Note: the PDK is modified. The flow below ran on ASAP7 with modified .lib files, in which the cells' delays, pin capacitances and power were randomly rescaled. The results are therefore not those of the original ASAP7. The other PDK files (.lef, .gds, wire RC) are unchanged.

**src/rtl/box_sprite_renderer.sv**
```systemverilog
// Pixel source for an 800x600 VGA pipeline: one solid box over a solid background,
// bouncing off the screen edges, with sync delayed to match the one-strobe colour latency.
module box_sprite_renderer #(
  parameter int          SCREEN_WIDTH   = 800,
  parameter int          SCREEN_HEIGHT  = 600,
  parameter int          BOX_W          = 64,
  parameter int          BOX_H          = 48,
  parameter int          INIT_X         = 250,
  parameter int          INIT_Y         = 200,
  parameter int          STEP           = 1,
  parameter int          FRAME_DIV      = 1,
  parameter logic [11:0] BOX_COLOR      = 12'hF00,
  parameter logic [11:0] BG_COLOR       = 12'h00F,
  parameter bit          VS_ACTIVE_HIGH = 1'b0
) (
  input  logic        clk,
  input  logic        rst_n,
  input  logic        pix_en,
  input  logic [10:0] pix_x,
  input  logic [10:0] pix_y,
  input  logic        pix_active,
  input  logic        hs_in,
  input  logic        vs_in,
  input  logic        pause,
  output logic [3:0]  r,
  output logic [3:0]  g,
  output logic [3:0]  b,
  output logic        hs,
  output logic        vs,
  output logic [10:0] box_x,
  output logic [10:0] box_y
);

  localparam logic SYNC_ON  = VS_ACTIVE_HIGH;
  localparam logic SYNC_OFF = ~VS_ACTIVE_HIGH;

  typedef enum logic {POS, NEG} dir_t;

  dir_t        dir_x, dir_y;
  logic        vs_prev;
  logic [7:0]  frame_cnt;
  logic        frame_evt, update;
  logic        in_box;
  logic [11:0] color;
  logic [11:0] nx_x, nx_y;

  // Result packs {new direction (1 = NEG), new position}; sums are 12-bit so nothing wraps.
  function automatic logic [11:0] step_axis(input logic [10:0] pos, input dir_t dir,
                                            input logic [11:0] lim, input logic [11:0] size);
    logic [11:0] ahead;
    logic [11:0] res;
    ahead = {1'b0, pos} + size + 12'(STEP);
    if (dir == POS) begin
      if (ahead >= lim) res = {1'b1, 11'(lim - size)};
      else              res = {1'b0, pos + 11'(STEP)};
    end else begin
      if ({1'b0, pos} <= 12'(STEP)) res = {1'b0, 11'd0};
      else                          res = {1'b1, pos - 11'(STEP)};
    end
    return res;
  endfunction

  assign frame_evt = (vs_in == SYNC_ON) && (vs_prev != SYNC_ON);
  assign update    = frame_evt && !pause && (frame_cnt == 8'(FRAME_DIV - 1));
  assign nx_x      = step_axis(box_x, dir_x, 12'(SCREEN_WIDTH), 12'(BOX_W));
  assign nx_y      = step_axis(box_y, dir_y, 12'(SCREEN_HEIGHT), 12'(BOX_H));

  always_comb begin
    in_box = ({1'b0, pix_x} >= {1'b0, box_x}) &&
             ({1'b0, pix_x} <  {1'b0, box_x} + 12'(BOX_W)) &&
             ({1'b0, pix_y} >= {1'b0, box_y}) &&
             ({1'b0, pix_y} <  {1'b0, box_y} + 12'(BOX_H));
    if (!pix_active) color = 12'h000;
    else if (in_box) color = BOX_COLOR;
    else             color = BG_COLOR;
  end

  always_ff @(posedge clk or negedge rst_n) begin
    if (!rst_n) begin
      r  <= 4'h0;
      g  <= 4'h0;
      b  <= 4'h0;
      hs <= SYNC_OFF;
      vs <= SYNC_OFF;
    end else if (pix_en) begin
      {r, g, b} <= color;
      hs        <= hs_in;
      vs        <= vs_in;
    end
  end

  // Position only moves on a frame event, i.e. inside vertical blanking.
  always_ff @(posedge clk or negedge rst_n) begin
    if (!rst_n) begin
      vs_prev   <= SYNC_OFF;
      frame_cnt <= 8'd0;
      box_x     <= 11'(INIT_X);
      box_y     <= 11'(INIT_Y);
      dir_x     <= POS;
      dir_y     <= POS;
    end else begin
      vs_prev <= vs_in;
      if (frame_evt && !pause)
        frame_cnt <= update ? 8'd0 : frame_cnt + 8'd1;
      if (update) begin
        box_x <= nx_x[10:0];
        dir_x <= dir_t'(nx_x[11]);
        box_y <= nx_y[10:0];
        dir_y <= dir_t'(nx_y[11]);
      end
    end
  end

endmodule
```
**config.mk**
```make
export PLATFORM = asap7
export DESIGN_NAME = box_sprite_renderer
export DESIGN_NICKNAME = d
export VERILOG_FILES = /design/src/rtl/box_sprite_renderer.sv
export SDC_FILE = /design/constraint.sdc
export NUM_CORES = 1
export LEC_CHECK = 0
export BC_NLDM_LIB_FILES = /design/modified/asap7sc7p5t_AO_RVT_FF_nldm_211120.lib /design/modified/asap7sc7p5t_INVBUF_RVT_FF_nldm_220122.lib /design/modified/asap7sc7p5t_OA_RVT_FF_nldm_211120.lib /design/modified/asap7sc7p5t_SIMPLE_RVT_FF_nldm_211120.lib /design/modified/asap7sc7p5t_SEQ_RVT_FF_nldm_220123.lib
export BUFFER_PORTS_ARGS = -buffer_cell BUFx2_ASAP7_75t_R
export CORE_MARGIN = 1.5
export CORE_UTILIZATION = 30
export CORNER = BC
export CTS_BUF_LIST = BUFx16f_ASAP7_75t_R
export CTS_CLUSTER_DIAMETER = 50
export DETAILED_ROUTE_END_ITERATION = 16
export PLACE_DENSITY = 0.5
export RECOVER_POWER = 25
export REMOVE_ABC_BUFFERS = 1
export SLEW_MARGIN = 25
export SYNTH_ARGS = -nofsm -noshare
export SYNTH_HDL_FRONTEND = slang
export SYNTH_SLANG_ARGS = --single-unit
```
**constraint.sdc**
```tcl
# times in ps, capacitances in fF
create_clock -name clk -period 400 [get_ports clk]
set_input_delay 60 -clock clk [delete_from_list [all_inputs] [get_ports clk]]
set_output_delay 60 -clock clk [all_outputs]
set_load 5 [all_outputs]
```
**asap7_excerpts/config.mk**
```make
# Excerpt of asap7/config.mk
# A value set with ?= is a default, which the design's own settings replace.
export DONT_USE_CELLS          = *x1p*_ASAP7* *xp*_ASAP7*
export DONT_USE_CELLS          += SDF* ICG*
export MIN_ROUTING_LAYER       ?= M2
export MIN_CLK_ROUTING_LAYER   ?= M4
export MAX_ROUTING_LAYER       ?= M7
```
**asap7_excerpts/tech.lef**
```lef
# Excerpt of asap7/lef/asap7_tech_1x_201209.lef
LAYER M2
  TYPE ROUTING ;
  DIRECTION HORIZONTAL ;
  WIDTH 0.018 ;
  PITCH 0.045 0.036 ;
END M2
LAYER M3
  TYPE ROUTING ;
  DIRECTION VERTICAL ;
  PITCH 0.036 ;
  WIDTH 0.018 ;
END M3
LAYER M4
  TYPE ROUTING ;
  DIRECTION HORIZONTAL ;
  PITCH 0.048 ;
  WIDTH 0.024 ;
END M4
LAYER M5
  TYPE ROUTING ;
  DIRECTION VERTICAL ;
  PITCH 0.048 ;
  WIDTH 0.024 ;
END M5
LAYER M6
  TYPE ROUTING ;
  DIRECTION HORIZONTAL ;
  PITCH 0.064 ;
  WIDTH 0.032 ;
END M6
LAYER M7
  TYPE ROUTING ;
  DIRECTION VERTICAL ;
  PITCH 0.064 ;
  WIDTH 0.032 ;
  TYPE ROUTING ;
  DIRECTION VERTICAL ;
END M7
# Excerpt of asap7/lef/asap7sc7p5t_28_R_1x_220121a.lef
SITE asap7sc7p5t
  CLASS CORE ;
  SIZE 0.054 BY 0.270 ;
END asap7sc7p5t
```
**asap7_excerpts/setRC.tcl**
```tcl
# Excerpt of asap7/setRC.tcl
# Resistance in kohm and capacitance in fF, per um of wire. Final timing uses extracted values instead.
set_layer_rc -layer M2 -resistance 4.62311E-02 -capacitance 1.84542E-01
set_layer_rc -layer M3 -resistance 3.63251E-02 -capacitance 1.53955E-01
set_layer_rc -layer M4 -resistance 2.03083E-02 -capacitance 1.89434E-01
set_layer_rc -layer M5 -resistance 1.93005E-02 -capacitance 1.71593E-01
set_layer_rc -layer M6 -resistance 1.18619E-02 -capacitance 1.76146E-01
set_layer_rc -layer M7 -resistance 1.25311E-02 -capacitance 1.47030E-01
set_wire_rc -signal -resistance 3.23151E-02 -capacitance 1.73323E-01
set_wire_rc -clock -resistance 5.13971E-02 -capacitance 1.44549E-01
```
**asap7_excerpts/modified/cells.lib**
```liberty
/* Modified .lib (not the original ASAP7 values) */
/* An excerpt, not the whole library; the values are the modified ones that the flow read. It holds,
   for a selection of cell families, the type with the most instances after synthesis (run 1). It
   also covers part of the worst setup path after synthesis (run 1). Delay tables are given for some
   arcs of that path, cut to the rows and columns near its slews and loads. Further tables are
   examples, with their first few index points only. All files have the units and conditions of the
   first. Everything else is left out. */
/* /design/modified/asap7sc7p5t_AO_RVT_FF_nldm_211120.lib (modified) */
library (asap7sc7p5t_AO_RVT_FF_nldm_211120) {
  delay_model : table_lookup;
  capacitive_load_unit (1,ff);
  leakage_power_unit : "1pW";
  time_unit : "1ps";
  voltage_unit : "1V";
  input_threshold_pct_fall : 50;
  input_threshold_pct_rise : 50;
  nom_voltage : 0.77;
  output_threshold_pct_fall : 50;
  output_threshold_pct_rise : 50;
  slew_lower_threshold_pct_fall : 10;
  slew_lower_threshold_pct_rise : 10;
  slew_upper_threshold_pct_fall : 90;
  slew_upper_threshold_pct_rise : 90;
  lu_table_template (delay_template_7x7_x1) {
    variable_1 : input_net_transition;
    variable_2 : total_output_net_capacitance;
  }
  power_lut_template (power_template_7x7_x1) {
    variable_1 : input_transition_time;
    variable_2 : total_output_net_capacitance;
  }
  cell (AO21x1_ASAP7_75t_R) {
    area : 0.08748;
    leakage_power () {
      value : 46.7486;
    }
    pin (Y) {
      direction : output;
      function : "(A1 * A2) + (B)";
      timing () {
        related_pin : "A1";
        timing_sense : positive_unate;
        timing_type : combinational;
        cell_rise (delay_template_7x7_x1) {
          index_1 ("5, 10");
          index_2 ("0.72, 1.44");
          values ( \
            "11.8133, 13.9926", \
            "12.6544, 14.8373" \
          );
        }
      }
      internal_power () {
        related_pin : "B";
        when : "(!A1 * !A2)";
        rise_power (power_template_7x7_x1) {
          index_1 ("5, 10");
          index_2 ("0.72, 1.44, 2.88");
          values ( \
            "0.0772291, 0.0808623, 0.0840131", \
            "0.0735208, 0.0765105, 0.0797717" \
          );
        }
      }
    }
    pin (A1) {
      direction : input;
      capacitance : 0.682009;
      rise_capacitance : 0.682009;
      fall_capacitance : 0.672757;
    }
    pin (A2) {
      direction : input;
      capacitance : 0.69759;
      rise_capacitance : 0.69759;
      fall_capacitance : 0.697401;
    }
    pin (B) {
      direction : input;
      capacitance : 0.697909;
      rise_capacitance : 0.6895;
      fall_capacitance : 0.697909;
    }
  }
}
/* /design/modified/asap7sc7p5t_INVBUF_RVT_FF_nldm_220122.lib (modified) */
library (asap7sc7p5t_INVBUF_RVT_FF_nldm_211120) {
  lu_table_template (delay_template_7x7_x1) {
    variable_1 : input_net_transition;
    variable_2 : total_output_net_capacitance;
  }
  power_lut_template (power_template_7x7_x1) {
    variable_1 : input_transition_time;
    variable_2 : total_output_net_capacitance;
  }
  cell (BUFx2_ASAP7_75t_R) {
    area : 0.0729;
    leakage_power () {
      value : 50.4476;
    }
    pin (Y) {
      direction : output;
      function : "A";
      timing () {
        related_pin : "A";
        timing_sense : positive_unate;
        timing_type : combinational;
        cell_rise (delay_template_7x7_x1) {
          index_1 ("5, 10, 20");
          index_2 ("1.44, 2.88, 5.76");
          values ( \
            "13.8596, 16.3575, 20.7867", \
            "15.525, 18.0165, 22.4483", \
            "18.4763, 20.9522, 25.3729" \
          );
        }
      }
      internal_power () {
        related_pin : "A";
        rise_power (power_template_7x7_x1) {
          index_1 ("5, 10, 20");
          index_2 ("1.44, 2.88, 5.76");
          values ( \
            "0.225307, 0.235589, 0.246502", \
            "0.218563, 0.227516, 0.237905", \
            "0.212837, 0.219092, 0.224657" \
          );
        }
      }
    }
    pin (A) {
      direction : input;
      capacitance : 0.755925;
      rise_capacitance : 0.755925;
      fall_capacitance : 0.755485;
    }
  }
  cell (INVx1_ASAP7_75t_R) {
    area : 0.04374;
    leakage_power () {
      value : 12.068;
    }
    pin (Y) {
      direction : output;
      function : "!A";
      timing () {
        related_pin : "A";
        timing_sense : negative_unate;
        timing_type : combinational;
        cell_rise (delay_template_7x7_x1) {
          index_1 ("5, 10, 20");
          index_2 ("0.72, 1.44, 2.88");
          values ( \
            "6.02323, 8.31348, 12.7982", \
            "7.73729, 10.2637, 14.7282", \
            "10.163, 13.5189, 18.8069" \
          );
        }
      }
    }
    pin (A) {
      direction : input;
      capacitance : 0.752088;
      rise_capacitance : 0.752046;
      fall_capacitance : 0.752088;
    }
  }
}
/* /design/modified/asap7sc7p5t_OA_RVT_FF_nldm_211120.lib (modified) */
library (asap7sc7p5t_OA_RVT_FF_nldm_211120) {
  lu_table_template (delay_template_7x7_x1) {
    variable_1 : input_net_transition;
    variable_2 : total_output_net_capacitance;
  }
  cell (OA21x2_ASAP7_75t_R) {
    area : 0.10206;
    leakage_power () {
      value : 53.2769;
    }
    pin (Y) {
      direction : output;
      function : "(A1 * B) + (A2 * B)";
      timing () {
        related_pin : "A1";
        timing_sense : positive_unate;
        timing_type : combinational;
        cell_rise (delay_template_7x7_x1) {
          index_1 ("5, 10, 20");
          index_2 ("1.44, 2.88");
          values ( \
            "26.195, 30.4333", \
            "28.6426, 32.8819", \
            "33.3355, 37.5311" \
          );
        }
      }
    }
    pin (A1) {
      direction : input;
      capacitance : 0.840966;
      rise_capacitance : 0.829763;
      fall_capacitance : 0.840966;
    }
    pin (A2) {
      direction : input;
      capacitance : 0.881946;
      rise_capacitance : 0.881946;
      fall_capacitance : 0.881853;
    }
    pin (B) {
      direction : input;
      capacitance : 0.865397;
      rise_capacitance : 0.865397;
      fall_capacitance : 0.855783;
    }
  }
}
/* /design/modified/asap7sc7p5t_SIMPLE_RVT_FF_nldm_211120.lib (modified) */
library (asap7sc7p5t_SIMPLE_RVT_FF_nldm_250407) {
  lu_table_template (delay_template_7x7) {
    variable_1 : input_net_transition;
    variable_2 : total_output_net_capacitance;
  }
  cell (AND2x2_ASAP7_75t_R) {
    area : 0.08748;
    cell_leakage_power : 36.5558;
    leakage_power () {
      value : 36.5558;
    }
    pin (Y) {
      direction : output;
      function : "(A * B)";
      timing () {
        related_pin : "A";
        timing_sense : positive_unate;
        timing_type : combinational;
        cell_rise (delay_template_7x7) {
          index_1 ("5, 10");
          index_2 ("1.44, 2.88");
          values ( \
            "13.9268, 16.3115", \
            "14.8564, 17.2388" \
          );
        }
      }
    }
    pin (A) {
      direction : input;
      capacitance : 0.814359;
      rise_capacitance : 0.814359;
      fall_capacitance : 0.7981;
    }
    pin (B) {
      direction : input;
      capacitance : 0.830896;
      rise_capacitance : 0.82964;
      fall_capacitance : 0.830896;
    }
  }
  cell (MAJx2_ASAP7_75t_R) {
    area : 0.13122;
    cell_leakage_power : 75.4583;
    leakage_power () {
      value : 75.4583;
    }
    pin (Y) {
      direction : output;
      function : "(A * B) + (A * C) + (B * C)";
      timing () {
        related_pin : "A";
        timing_sense : positive_unate;
        timing_type : combinational;
        cell_rise (delay_template_7x7) {
          index_1 ("5, 10, 20");
          index_2 ("1.44, 2.88");
          values ( \
            "18.5878, 21.4636", \
            "20.2033, 23.0747", \
            "23.399, 26.2618" \
          );
        }
      }
    }
    pin (A) {
      direction : input;
      capacitance : 0.706295;
      rise_capacitance : 0.706295;
      fall_capacitance : 0.705968;
    }
    pin (B) {
      direction : input;
      capacitance : 1.33825;
      rise_capacitance : 1.32643;
      fall_capacitance : 1.33825;
    }
    pin (C) {
      direction : input;
      capacitance : 1.15245;
      rise_capacitance : 1.14973;
      fall_capacitance : 1.15245;
    }
  }
  cell (NAND2x1_ASAP7_75t_R) {
    area : 0.08748;
    cell_leakage_power : 47.4648;
    leakage_power () {
      value : 47.4648;
    }
    pin (Y) {
      direction : output;
      function : "(!A) + (!B)";
      timing () {
        related_pin : "A";
        timing_sense : negative_unate;
        timing_type : combinational;
        cell_rise (delay_template_7x7) {
          index_1 ("5, 10, 20");
          index_2 ("0.72, 1.44, 2.88");
          values ( \
            "9.46103, 11.9038, 16.6521", \
            "11.4607, 13.918, 18.6987", \
            "14.999, 17.9229, 22.8921" \
          );
        }
      }
    }
    pin (A) {
      direction : input;
      capacitance : 1.3703;
      rise_capacitance : 1.3703;
      fall_capacitance : 1.32754;
    }
    pin (B) {
      direction : input;
      capacitance : 1.3723;
      rise_capacitance : 1.37025;
      fall_capacitance : 1.3723;
    }
  }
  cell (NOR2x1_ASAP7_75t_R) {
    area : 0.08748;
    cell_leakage_power : 24.7714;
    leakage_power () {
      value : 24.7714;
    }
    pin (Y) {
      direction : output;
      function : "(!A * !B)";
      timing () {
        related_pin : "A";
        timing_sense : negative_unate;
        timing_type : combinational;
        cell_rise (delay_template_7x7) {
          index_1 ("5, 10, 20");
          index_2 ("0.72, 1.44, 2.88");
          values ( \
            "10.0221, 12.8124, 18.2699", \
            "11.8222, 14.7016, 20.1864", \
            "14.1415, 17.5745, 23.6689" \
          );
        }
      }
    }
    pin (A) {
      direction : input;
      capacitance : 1.63416;
      rise_capacitance : 1.57913;
      fall_capacitance : 1.63416;
    }
    pin (B) {
      direction : input;
      capacitance : 1.65629;
      rise_capacitance : 1.65629;
      fall_capacitance : 1.65335;
    }
  }
  cell (OR2x2_ASAP7_75t_R) {
    area : 0.08748;
    pin (Y) {
      direction : output;
      function : "(A) + (B)";
      timing () {
        related_pin : "B";
        timing_sense : positive_unate;
        timing_type : combinational;
        cell_fall (delay_template_7x7) {
          index_1 ("20, 40");
          index_2 ("1.44, 2.88, 5.76");
          values ( \
            "34.8514, 38.9471, 45.8502", \
            "42.5977, 46.8428, 53.8726" \
          );
        }
      }
    }
    pin (A) {
      direction : input;
      capacitance : 0.734872;
      rise_capacitance : 0.718734;
      fall_capacitance : 0.734872;
    }
    pin (B) {
      direction : input;
      capacitance : 0.732214;
      rise_capacitance : 0.732214;
      fall_capacitance : 0.731483;
    }
  }
  cell (OR3x1_ASAP7_75t_R) {
    area : 0.08748;
    cell_leakage_power : 34.9472;
    leakage_power () {
      value : 34.9472;
    }
    pin (Y) {
      direction : output;
      function : "(A) + (B) + (C)";
    }
    pin (A) {
      direction : input;
      capacitance : 0.83673;
      rise_capacitance : 0.83673;
      fall_capacitance : 0.835158;
    }
    pin (B) {
      direction : input;
      capacitance : 0.784879;
      rise_capacitance : 0.769869;
      fall_capacitance : 0.784879;
    }
    pin (C) {
      direction : input;
      capacitance : 0.827223;
      rise_capacitance : 0.810449;
      fall_capacitance : 0.827223;
    }
  }
  cell (OR3x2_ASAP7_75t_R) {
    area : 0.10206;
    pin (Y) {
      direction : output;
      function : "(A) + (B) + (C)";
      timing () {
        related_pin : "C";
        timing_sense : positive_unate;
        timing_type : combinational;
        cell_fall (delay_template_7x7) {
          index_1 ("10, 20, 40");
          index_2 ("1.44, 2.88, 5.76");
          values ( \
            "42.5438, 47.4469, 55.3673", \
            "45.3986, 50.2952, 58.2273", \
            "50.3632, 55.3637, 63.4087" \
          );
        }
      }
    }
    pin (A) {
      direction : input;
      capacitance : 0.837851;
      rise_capacitance : 0.837851;
      fall_capacitance : 0.836526;
    }
    pin (B) {
      direction : input;
      capacitance : 0.784812;
      rise_capacitance : 0.769654;
      fall_capacitance : 0.784812;
    }
    pin (C) {
      direction : input;
      capacitance : 0.823562;
      rise_capacitance : 0.806871;
      fall_capacitance : 0.823562;
    }
  }
  cell (OR4x1_ASAP7_75t_R) {
    area : 0.10206;
    pin (Y) {
      direction : output;
      function : "(A) + (B) + (C) + (D)";
      timing () {
        related_pin : "B";
        timing_sense : positive_unate;
        timing_type : combinational;
        cell_fall (delay_template_7x7) {
          index_1 ("40, 80");
          index_2 ("1.44, 2.88, 5.76");
          values ( \
            "56.5421, 64.5631, 78.0624", \
            "66.8568, 75.0782, 88.8513" \
          );
        }
      }
    }
    pin (A) {
      direction : input;
      capacitance : 0.84087;
      rise_capacitance : 0.84087;
      fall_capacitance : 0.838886;
    }
    pin (B) {
      direction : input;
      capacitance : 0.785466;
      rise_capacitance : 0.770744;
      fall_capacitance : 0.785466;
    }
    pin (C) {
      direction : input;
      capacitance : 0.783788;
      rise_capacitance : 0.767572;
      fall_capacitance : 0.783788;
    }
    pin (D) {
      direction : input;
      capacitance : 0.806967;
      rise_capacitance : 0.789338;
      fall_capacitance : 0.806967;
    }
  }
  cell (TIEHIx1_ASAP7_75t_R) {
    area : 0.04374;
    cell_leakage_power : 0.44972;
    leakage_power () {
      value : 0.44972;
    }
    pin (H) {
      direction : output;
      function : "1";
    }
  }
  cell (XOR2x2_ASAP7_75t_R) {
    area : 0.16038;
    cell_leakage_power : 94.632;
    leakage_power () {
      value : 94.632;
    }
    pin (Y) {
      direction : output;
      function : "(A * !B) + (!A * B)";
      timing () {
        related_pin : "B";
        timing_sense : non_unate;
        timing_type : combinational;
        cell_rise (delay_template_7x7) {
          index_1 ("10, 20");
          index_2 ("1.44, 2.88");
          values ( \
            "25.646, 28.298", \
            "28.6358, 31.2855" \
          );
        }
      }
    }
    pin (A) {
      direction : input;
      capacitance : 1.11533;
      rise_capacitance : 1.02897;
      fall_capacitance : 1.11533;
    }
    pin (B) {
      direction : input;
      capacitance : 1.21155;
      rise_capacitance : 1.21155;
      fall_capacitance : 1.20422;
    }
  }
}
/* /design/modified/asap7sc7p5t_SEQ_RVT_FF_nldm_220123.lib (modified) */
library (asap7sc7p5t_SEQ_RVT_FF_nldm_220123) {
  lu_table_template (delay_template_7x7) {
    variable_1 : input_net_transition;
    variable_2 : total_output_net_capacitance;
  }
  power_lut_template (passive_power_template_7x1) {
    variable_1 : input_transition_time;
  }
  cell (DFFASRHQNx1_ASAP7_75t_R) {
    area : 0.37908;
    leakage_power () {
      value : 85.802;
    }
    pin (QN) {
      direction : output;
      function : "IQN";
      timing () {
        related_pin : "CLK";
        timing_sense : non_unate;
        timing_type : rising_edge;
        cell_fall (delay_template_7x7) {
          index_1 ("5, 10, 20");
          index_2 ("2.88, 5.76");
          values ( \
            "62.1863, 74.9986", \
            "64.2317, 77.0401", \
            "67.9618, 80.7709" \
          );
        }
      }
    }
    pin (CLK) {
      direction : input;
      capacitance : 0.644035;
      rise_capacitance : 0.644035;
      fall_capacitance : 0.643786;
      internal_power () {
        when : "(!D * !RESETN * !SETN * !QN)";
        rise_power (passive_power_template_7x1) {
          index_1 ("5, 10");
          values ( \
            "0.197355, 0.194499" \
          );
        }
      }
    }
    pin (D) {
      direction : input;
      capacitance : 0.797989;
      rise_capacitance : 0.797989;
      fall_capacitance : 0.794254;
    }
    pin (RESETN) {
      direction : input;
      capacitance : 1.02772;
      rise_capacitance : 1.02772;
      fall_capacitance : 1.02439;
    }
    pin (SETN) {
      direction : input;
      capacitance : 1.49051;
      rise_capacitance : 1.4875;
      fall_capacitance : 1.49051;
    }
    ff (IQN,IQNN) {
      clear : "!SETN";
      clocked_on : "CLK";
      next_state : "!D";
      preset : "!RESETN";
    }
  }
}
```
# results with the modified .lib
Word-level counts from Yosys, hierarchy flattened. Index checks and enable logic that the tools add are counted. W data, S select, Z words.

Add/sub/neg operators: 9. $lt $le $gt $ge: 8. Mux-type cells: 9. Bitwise logic cells: 1. Reduce and logical (&&, ||, !) cells: 8.

Operators with widths (number): $mux W12 (8); $add A12 B1 Y12 const B (2); $ge A12 B10 Y1 const B (2); $lt A11 B12 Y1 (2); $add A11 B1 Y11 const B (2); $ge A11 B11 Y1 (2); $le A11 B1 Y1 const B (2); $sub A11 B1 Y11 const B (2); $add A11 B6 Y12 const B (1); $add A11 B7 Y12 const B (1); $add A8 B1 Y8 const B (1); $logic_not A8 Y1 (1); $mux W8 (1); $logic_and A1 B1 Y1 (6); $logic_not A1 Y1 (1); $not A1 Y1 (1).

Register bits after elaboration: 47. Input port bits: 29. Output and inout bits: 36.

Logic depth before layout (Yosys ltp). Gate-level depths: netlist (run 1).

Depth after elaboration: 7. Mapped depth: 10.

Worst setup path after synthesis (run 1). Ideal clock, no wire load.

Path kind: reg-to-reg. From: register frame_cnt[0]. To: register frame_cnt[7]. Library setup time: 19.6 ps. Arrival time: 343.7 ps. Path slack: 36.7 ps. Cell stages (with the launch flop): 7. Buffers on the path: 0. Cell sequence: DFFASRHQNx1 > OR4x1 > OR2x2 > OR3x2 > OR3x2 > OR2x2 > XOR2x2.

Word-level cells in the longest chain between the ends: 3. Elaborated cells on any way between the ends: 4. Those cells by class: 1 x add/sub; 1 x mux; 2 x reduce/logical.

Ends and longest elaborated chain: from (decl) (RTL line 41) `logic [7:0] frame_cnt;`; from (signal assigned) (RTL line 104) `frame_cnt <= update ? 8'd0 : frame_cnt + 8'd1;`; parallel branches: the longest is 2 deep, another holds $add A8 B1 Y8; $mux W8 (*) (RTL line 104).

Every way passes the cells marked *. A chain may end at the register's enable or synchronous reset.

Worst setup path after layout (run 1). Ends and elaborated chain as after synthesis.

The excerpt's cells in the synthesized netlist (run 1).
Instances and area: AO21x1 (number 43, area 3.762 um^2); INVx1 (number 41, area 1.793 um^2); DFFASRHQNx1 (number 37, area 14.026 um^2); BUFx2 (number 33, area 2.406 um^2); AND2x2 (number 24, area 2.100 um^2); OA21x2 (number 21, area 2.143 um^2); NAND2x1 (number 21, area 1.837 um^2); NOR2x1 (number 14, area 1.225 um^2); OR3x1 (number 14, area 1.225 um^2); XOR2x2 (number 12, area 1.925 um^2); OR2x2 (number 11, area 0.962 um^2); MAJx2 (number 9, area 1.181 um^2); OR4x1 (number 3, area 0.306 um^2); OR3x2 (number 2, area 0.204 um^2); TIEHIx1 (number 1, area 0.044 um^2); types not in the excerpt (28) (number 148, area 18.560 um^2); all cells (number 434, area 53.698 um^2).

Slew, load and delay along the worst setup path after synthesis (run 1). Ideal clock, no wire load.

Path kind: reg-to-reg. Clock arrival at the launching flip-flop: 0.0 ps.

Arc by arc: DFFASRHQNx1 (timing arc CLK->QN, transitions rise->fall, input slew 0.0 ps, load 4.97 fF, arc delay 69.4 ps, arrival at the output 69.4 ps); OR4x1 (timing arc B->Y, transitions fall->fall, input slew 48.8 ps, load 1.94 fF, arc delay 61.6 ps, arrival at the output 131.0 ps); OR2x2 (timing arc B->Y, transitions fall->fall, input slew 28.4 ps, load 3.50 fF, arc delay 43.7 ps, arrival at the output 174.8 ps); OR3x2 (timing arc C->Y, transitions fall->fall, input slew 23.0 ps, load 4.29 fF, arc delay 55.0 ps, arrival at the output 229.8 ps); OR3x2 (timing arc C->Y, transitions fall->fall, input slew 30.7 ps, load 2.73 fF, arc delay 52.5 ps, arrival at the output 282.3 ps); OR2x2 (timing arc B->Y, transitions fall->fall, input slew 24.3 ps, load 1.20 fF, arc delay 35.8 ps, arrival at the output 318.1 ps); XOR2x2 (timing arc B->Y, transitions fall->rise, input slew 13.8 ps, load 0.80 fF, arc delay 25.6 ps, arrival at the output 343.7 ps).

Arrival time: 343.7 ps. Data required time: 380.4 ps. Path slack: 36.7 ps.

# results with the modified .lib
==> results.toml, run 1 <==
[floorplanning]
start_util_pct = 30.43
row_count = 49
ioPinCount = 65
die_h_um = 16.38
dieWidth_um = 16.38
core_area_um2 = 176.5
die_area_um2 = 268.2

[timing]
layout_worst_path_cycle_share_pct = 94.35
hold_viol = 0
max_slew_margin_pct = 41.11
fmax_mhz = 2650
finalSetupViolCount = 0
maxSlewViolCount = 0
worst_pin_slew_ps = 188.4
fin_ws_ps = 22.59
rsz0062_at_grt = "false"
finalCriticalPeriod_ps = 377.4
finClkSkew_ps = 3.112
fin_tns_setup_ps = 0

[setup_path]
timing.rr.end = "frame_cnt[7]"
path_class = "reg2reg"
r2r-start = "frame_cnt[0]"
rr_worst_depth = 6
crit_arrival_ps = 396
worst_setup_path_end_kind = "flip-flop"
crit_required_ps = 418
worstSetupStartpointType = "flip-flop"
cp_max_fo = 5
reg2reg_slack_ps = 23

[layout]
final_util_pct = 36.14
drive_above_1_share_pct = 38.56
nets = 557
fillCellCount = 893
fin_cells = 627
syn_to_final_growth_pct = 18.76
num_antenna_cells = 0

[pwr]
swShare_pct = 41.18
pwr_density_cell_nw_per_um2 = 6186
clkPwrFrac_pct = 47.3
pwr-share-comb_pct = 26.9
power.leakage_nw = 21.09
peakVddDrop_mv = 2.220
power_uw = 394.5
power.switching_uw = 162.4
power.share.sequential_pct = 25.8
intPower_uw = 232.0

[clocking]
cts_resized = 0
root_buffer = "BUFx16f"
hold_buffers = 0
clk_pin_slew_ps = 10
post-cts-setup-buffers = 0
cts_buffers = 5
cts.sinks = 37
clockBufferDepth = 2
cts_tree = "built"
insertion_delay_ps = 38
h-tree-depth = 2

[routing]
drt_wl_total_mm = 1.352
vias = 4522
wl_per_cell_um = 2.156
drc = 0
drt_iter0_drc = 124
viasPerCell = 7.212
antenna_left = 0
firstDrtPassIters = 4

[placed_design]
numPortBuffers = 60
dpl.cell_count = 619
gp_congestion = 0.5336
place_ws_ps = 27.61
place_hpwl_mm = 1.065

[grt]
grt_pass1_wl_mm = 2.139
grt_start_max_net_pins = 38
grt_pass1_vias = 4202
grt_use_total_pct = 6.180
grt-ovfl-total = 0

[synth]
yosysTopAreaCell = "DFFASRHQNx1"
synth_most_common_cell = "AO21x1"
yosysSeqAreaShare_pct = 26.12
synth_area_um2 = 53.70
yosys.area.top_type_share_pct = 26.12
synth_cell_types = 43
netlist_instances = 434
yosys_most_used_dff = "DFFASRHQNx1"
synth_warnings = 1
synth_area_per_cell_um2 = 0.1237
synth-async-reset-ratio_pct = 100.0
ys_ff_latch = 37
synthTopCellsByCount = "AO21x1, INVx1, DFFASRHQNx1"
synth_area_leaders = "DFFASRHQNx1, AO21x1, AO221x1, BUFx2, OA21x2"

[min_path]
hold_class = "in2reg"
holdPathEnd = "vs_prev"
hold-path-cell-count = 1
min-delay-start = "vs_in"

[run_status]
status = "finished clean"

[flow_run]
cap_viol_max_count = 0
[logic make-up after synthesis]
| kind of cell | after synthesis | synth area share [%] |
|---|---|---|
| AO/OA/AOI/OAI | 144 | 32.01 |
| XOR/XNOR | 22 | 6.571 |
| adder cells (fa/ha/maj) | 9 | 2.199 |
| buffers and inverters | 83 | 9.395 |
| flip-flops | 37 | 26.12 |
| other | 2 | 0.1629 |
| AND/OR/NAND/NOR | 137 | 23.54 |
[flip-flops by register name (all words and copies together), names as in the netlist]
name,count
box_x,11
box_y,11
frame_cnt,8
b,1
dir_x,1
dir_y,1
hs,1
r,1
vs,1
vs_prev,1
[per-stage QoR]
stage	hold WS (ps)	instance area [um2]
floorplan	25.70	52.21
global placement	60.13	62.04
detailed placement	60.55	62.04
CTS	23.57	63.77
global route	23.39	63.77
finish	25.36	63.77
[cell type report]
| type | instances | area [um2] | share of cell area [%] |
|---|---|---|---|
| Timing Repair Buffer | 89 | 6.969 | 10.93 |
| Inverter | 42 | 1.852 | 2.904 |
| Tie cell | 41 | 1.793 | 2.812 |
| Clock buffer | 5 | 1.604 | 2.515 |
| Tap cell | 98 | 2.858 | 4.481 |
| Clock inverter | 3 | 0.1312 | 0.2058 |
| Sequential cell | 37 | 14.03 | 21.99 |
| Multi-Input combinational cell | 312 | 34.54 | 54.16 |
[layer usage]
| metal | global-route usage, % | vias to the layer above | wire (um) | part of all wire (%) |
|---|---|---|---|---|
| M3 | 12.69 | 241 | 670 | 50 |
| M2 | 13.79 | 2518 | 524 | 39 |
| M7 | 0 | - | 0 | 0 |
| M1 | - | 1723 | - | - |
| M6 | 0 | 0 | 0 | 0 |
| M4 | 1.956 | 40 | 118 | 8.7 |
| M5 | 1.508 | 0 | 39 | 2.9 |
[worst max path at each step]
stage / start / endpoint / slack [ps] / cells past startpoint
2_1_floorplan: box_x[6] / b[2] / 3 / 6
3_3_place_gp: frame_cnt[0] / frame_cnt[7] / 30 / 6
3_5_place_dp: frame_cnt[0] / frame_cnt[7] / 28 / 6
5_1_grt: frame_cnt[0] / frame_cnt[7] / 17 / 6
4_1_cts: frame_cnt[0] / frame_cnt[7] / 25 / 6
6_report: frame_cnt[0] / frame_cnt[7] / 23 / 6
[placed cells by master, fill, tap and decap left out, types with 9 or more instances in the layout]
cell,count
AO32x1,12
OR3x1,14
AND3x1,22
XNOR2x2,10
NOR2x1,14
AO21x1,43
BUFx2,60
MAJx2,9
DFFASRHQNx1,37
OR2x2,11
XOR2x2,12
AND2x2,24
AOI21x1,9
AO221x1,17
BUFx3,28
OA21x2,21
AND4x1,15
NAND2x1,21
TIEHIx1,37
INVx1,44
[power groups by stage]
stage	clock, mW	combinational (mW)	sequential [mW]
after floorplan	0	0.0720	0.104
after global placement	0	0.106	0.102
after detailed placement	0	0.106	0.103
after CTS	0.190	0.106	0.102
after global routing	0.194	0.111	0.103
final	0.187	0.106	0.102
[critical path, stage by stage, from the launching register on]
cell and delay, ps:
DFFASRHQNx1 75, OR4x1 64, OR2x2 45, OR3x2 56, OR3x2 54, OR2x2 37
XOR2x2 26
(Power assumes the default switching activity.)
==> run 2, diff against run 1 <==
Settings changed: RECOVER_POWER 25 to 50.
# results with the modified .lib
==> results.toml, run 2 (synthesis gave the netlist of run 1 again) <==
[run_status]
status = "finished clean"

[floorplanning]
die_area_um2 = 268.2
row_count = 49
die_h_um = 16.38
core_area_um2 = 176.5
dieWidth_um = 16.38
start_util_pct = 30.43
ioPinCount = 65

[clocking]
root_buffer = "BUFx16f"
clockBufferDepth = 2
post-cts-setup-buffers = 0
cts_resized = 0
insertion_delay_ps = 38
clk_pin_slew_ps = 10
hold_buffers = 0
cts_tree = "built"
h-tree-depth = 2
cts_buffers = 5
cts.sinks = 37

[grt]
grt_pass1_wl_mm = 2.139
grt-ovfl-total = 0
grt_pass1_vias = 4202
grt_use_total_pct = 6.180
grt_start_max_net_pins = 38

[routing]
antenna_left = 0
viasPerCell = 7.238
wl_per_cell_um = 2.156
drc = 0
vias = 4538
drt_wl_total_mm = 1.352
firstDrtPassIters = 4
drt_iter0_drc = 122

[timing]
layout_worst_path_cycle_share_pct = 94.35
fin_tns_setup_ps = 0
rsz0062_at_grt = "false"
hold_viol = 0
worst_pin_slew_ps = 188.5
finalSetupViolCount = 0
fmax_mhz = 2650
whs_ps = 25.36
finClkSkew_ps = 3.112
finalCriticalPeriod_ps = 377.4
maxSlewViolCount = 0
max_slew_margin_pct = 41.11

[min_path]
hold_class = "in2reg"
hold-path-cell-count = 1
min-delay-start = "vs_in"
holdPathEnd = "vs_prev"

[setup_path]
max_stage_delay_ps = 75
crit_required_ps = 418
path_class = "reg2reg"
reg2reg_slack_ps = 23
r2r-start = "frame_cnt[0]"
timing.rr.end = "frame_cnt[7]"
slowest_stage = "DFFASRHQNx1"
worst_setup_path_end_kind = "flip-flop"
critPathBufInv = 0
crit_arrival_ps = 396
path_cells = "OR4x1 > OR2x2 > OR3x2 > OR3x2 > OR2x2 > XOR2x2"
cp_max_fo = 5
crit_start = "frame_cnt[0]"
rr_worst_depth = 6
critical_path.top_delay_family = "simple AND/OR/NAND/NOR gates"
worstSetupStartpointType = "flip-flop"

[layout]
drive_above_1_share_pct = 38.56
largest_registers = "box_x: 11 flops, box_y: 11 flops, frame_cnt: 8 flops"
final_cell_mix = "BUFx2, INVx1, AO21x1, DFFASRHQNx1, TIEHIx1"
regArea_um2 = 14.03
nets = 557
fillCellCount = 893
num_antenna_cells = 0
final_util_pct = 36.12
syn_to_final_growth_pct = 18.71
final_common_cell = "BUFx2"
multi_input_area_um2 = 34.54
final_area_um2 = 63.74

[placed_design]
gp_congestion = 0.5336
dpl_cell_area_um2 = 62.04
numPortBuffers = 60
place_hpwl_mm = 1.065

[flow_run]
cap_viol_max_count = 0

[pwr]
power_uw = 394.4
pwr_density_cell_nw_per_um2 = 6187
power.leakage_nw = 21.03
peakVddDrop_mv = 2.220
-- run 2: cell type report --
class | instances | area share (%)
clock inverter | 3 | 0.2059
sequential | 37 | 22.00
tap | 98 | 4.483
inverter | 42 | 2.905
multi-input combinational | 312 | 54.19
clock buffer | 5 | 2.516
timing repair buffer | 89 | 10.89
tie | 41 | 2.813
-- run 2: metrics by stage --
| stage | setup WS, ps | instances |
|---|---|---|
| after floorplan | 3.061 | 432 |
| after global placement | 29.92 | 619 |
| after detailed placement | 27.61 | 619 |
| after CTS | 24.81 | 627 |
| after global routing | 17.16 | 627 |
| final | 22.59 | 627 |
-- run 2: power by group --
| group | internal [mW] | leakage (nW) | switching (mW) | total [mW] |
|---|---|---|---|---|
| clock | 0.115 | 0.964 | 0.0718 | 0.187 |
| combinational | 0.0429 | 18.2 | 0.0631 | 0.106 |
| sequential | 0.0741 | 1.83 | 0.0276 | 0.102 |
-- run 2: per-layer routing --
metal  vias up  wire length [um]  global-route usage [%]
M1        1723                 -                       -
M4          40               117                   1.956
M2        2529               524                   13.79
M7           -                 0                       0
M5           0                39                   1.508
M3         246               671                   12.69
M6           0                 0                       0
-- run 2: worst max-delay path by stage --
stage | endpoint | slack (ps) | cells past startpoint
3_5_place_dp | frame_cnt[7] | 28 | 6
4_1_cts | frame_cnt[7] | 25 | 6
6_report | frame_cnt[7] | 23 | 6
2_1_floorplan | b[2] | 3 | 6
3_3_place_gp | frame_cnt[7] | 30 | 6
5_1_grt | frame_cnt[7] | 17 | 6
==> run 3, diff against run 2 <==
Settings changed: CTS_CLUSTER_SIZE from default to 16, MAX_ROUTING_LAYER from default to M5.
# results with the modified .lib
==> results.toml, run 3 (synthesis gave the netlist of run 1 again) <==
[pwr]
pwr_density_cell_nw_per_um2 = 6248
power_uw = 398.1
peakVddDrop_mv = 3.238
power.leakage_nw = 20.99

[setup_path]
reg2reg_slack_ps = 23
crit_arrival_ps = 396
cp_max_fo = 5
worst_setup_path_end_kind = "flip-flop"
r2r-start = "frame_cnt[0]"
crit_start = "frame_cnt[0]"
path_class = "reg2reg"
rr_worst_depth = 6
timing.rr.end = "frame_cnt[7]"
worstSetupStartpointType = "flip-flop"
crit_required_ps = 419

[layout]
largest_registers = "box_x: 11 flops, box_y: 11 flops, frame_cnt: 8 flops"
final_cell_mix = "BUFx2, AO21x1, INVx1, DFFASRHQNx1, TIEHIx1"
num_antenna_cells = 0
syn_to_final_growth_pct = 18.65
drive_above_1_share_pct = 39.02
final_util_pct = 36.11
final_common_cell = "BUFx2"
nets = 556
fillCellCount = 913

[run_status]
status = "finished clean"

[timing]
worst_pin_slew_ps = 191.0
rsz0062_at_grt = "false"
hold_viol = 0
fin_tns_setup_ps = 0
fmax_mhz = 2650
finalSetupViolCount = 0
finalCriticalPeriod_ps = 377.4
max_slew_margin_pct = 40.32
layout_worst_path_cycle_share_pct = 94.35
maxSlewViolCount = 0
finClkSkew_ps = 3.675

[grt]
grt_pass1_wl_mm = 2.113
grt_use_total_pct = 7.978
grt_start_max_net_pins = 38
grt-ovfl-total = 0
grt_pass1_vias = 4163

[routing]
drt_iter0_drc = 144
viasPerCell = 7.184
drt_wl_total_mm = 1.366
wl_per_cell_um = 2.182
drc = 0
vias = 4497
firstDrtPassIters = 4
antenna_left = 0

[clocking]
clk_pin_slew_ps = 12
cts_buffers = 5
insertion_delay_ps = 39
clockBufferDepth = 2
post-cts-setup-buffers = 0
cts_tree = "built"
cts_resized = 0
cts.sinks = 37
h-tree-depth = 2
root_buffer = "BUFx16f"
hold_buffers = 0

[placed_design]
numPortBuffers = 60
gp_congestion = 0.5754
place_hpwl_mm = 1.070

[min_path]
holdPathEnd = "vs_prev"
hold_class = "in2reg"
hold-path-cell-count = 1
min-delay-start = "vs_in"

[floorplanning]
die_h_um = 16.38
die_area_um2 = 268.2
dieWidth_um = 16.38
core_area_um2 = 176.5
row_count = 49
ioPinCount = 65
start_util_pct = 30.43

[flow_run]
cap_viol_max_count = 0
run 3: cell type report:
class / count / area (um2) / area share (%)
Tap cell: 98 / 2.858 / 4.485
Multi-Input combinational cell: 312 / 34.54 / 54.21
Clock inverter: 3 / 0.1895 / 0.2975
Timing Repair Buffer: 88 / 6.853 / 10.76
Sequential cell: 37 / 14.03 / 22.01
Tie cell: 41 / 1.793 / 2.815
Inverter: 42 / 1.852 / 2.906
Clock buffer: 5 / 1.604 / 2.517
run 3: metal layers:
layer | wire, um | vias to the layer above | GRT usage [%] | part of all wire (%)
M4 | 100 | 39 | 1.559 | 7.3
M6 | 0 | 0 | - | 0
M7 | 0 | - | - | 0
M3 | 665 | 225 | 12.38 | 49
M2 | 544 | 2512 | 13.89 | 40
M1 | - | 1721 | - | -
M5 | 56 | 0 | 1.980 | 4.1
run 3: stage by stage:
step | instance area [um2] | hold slack [ps] | worst slack [ps] | std cells
floorplan | 52.21 | 25.70 | 3.061 | 432
global placement | 61.95 | 60.06 | 30.10 | 618
detailed placement | 61.95 | 60.77 | 27.47 | 618
CTS | 63.74 | 22.24 | 24.59 | 626
global route | 63.71 | 20.45 | 14.10 | 626
finish | 63.71 | 22.31 | 22.61 | 626
run 3: power breakdown:
| part | total (mW) | switching, mW | internal [mW] |
|---|---|---|---|
| logic | 0.106 | 0.0630 | 0.0429 |
| registers | 0.102 | 0.0275 | 0.0740 |
| clock network | 0.191 | 0.0748 | 0.116 |
| total | 0.398 | 0.165 | 0.233 |
run 3: worst max path at each step:
stage / end / slack, ps
global placement: frame_cnt[7] / 30
global route: frame_cnt[7] / 14
CTS: frame_cnt[7] / 25
finish: frame_cnt[7] / 23
detailed placement: frame_cnt[7] / 27
floorplan: b[2] / 3
run 3: critical path, stage by stage, from the launching register on:
cell,delay [ps]
DFFASRHQNx1,76
OR4x1,64
OR2x2,45
OR3x2,56
OR3x2,54
OR2x2,36
XOR2x2,26
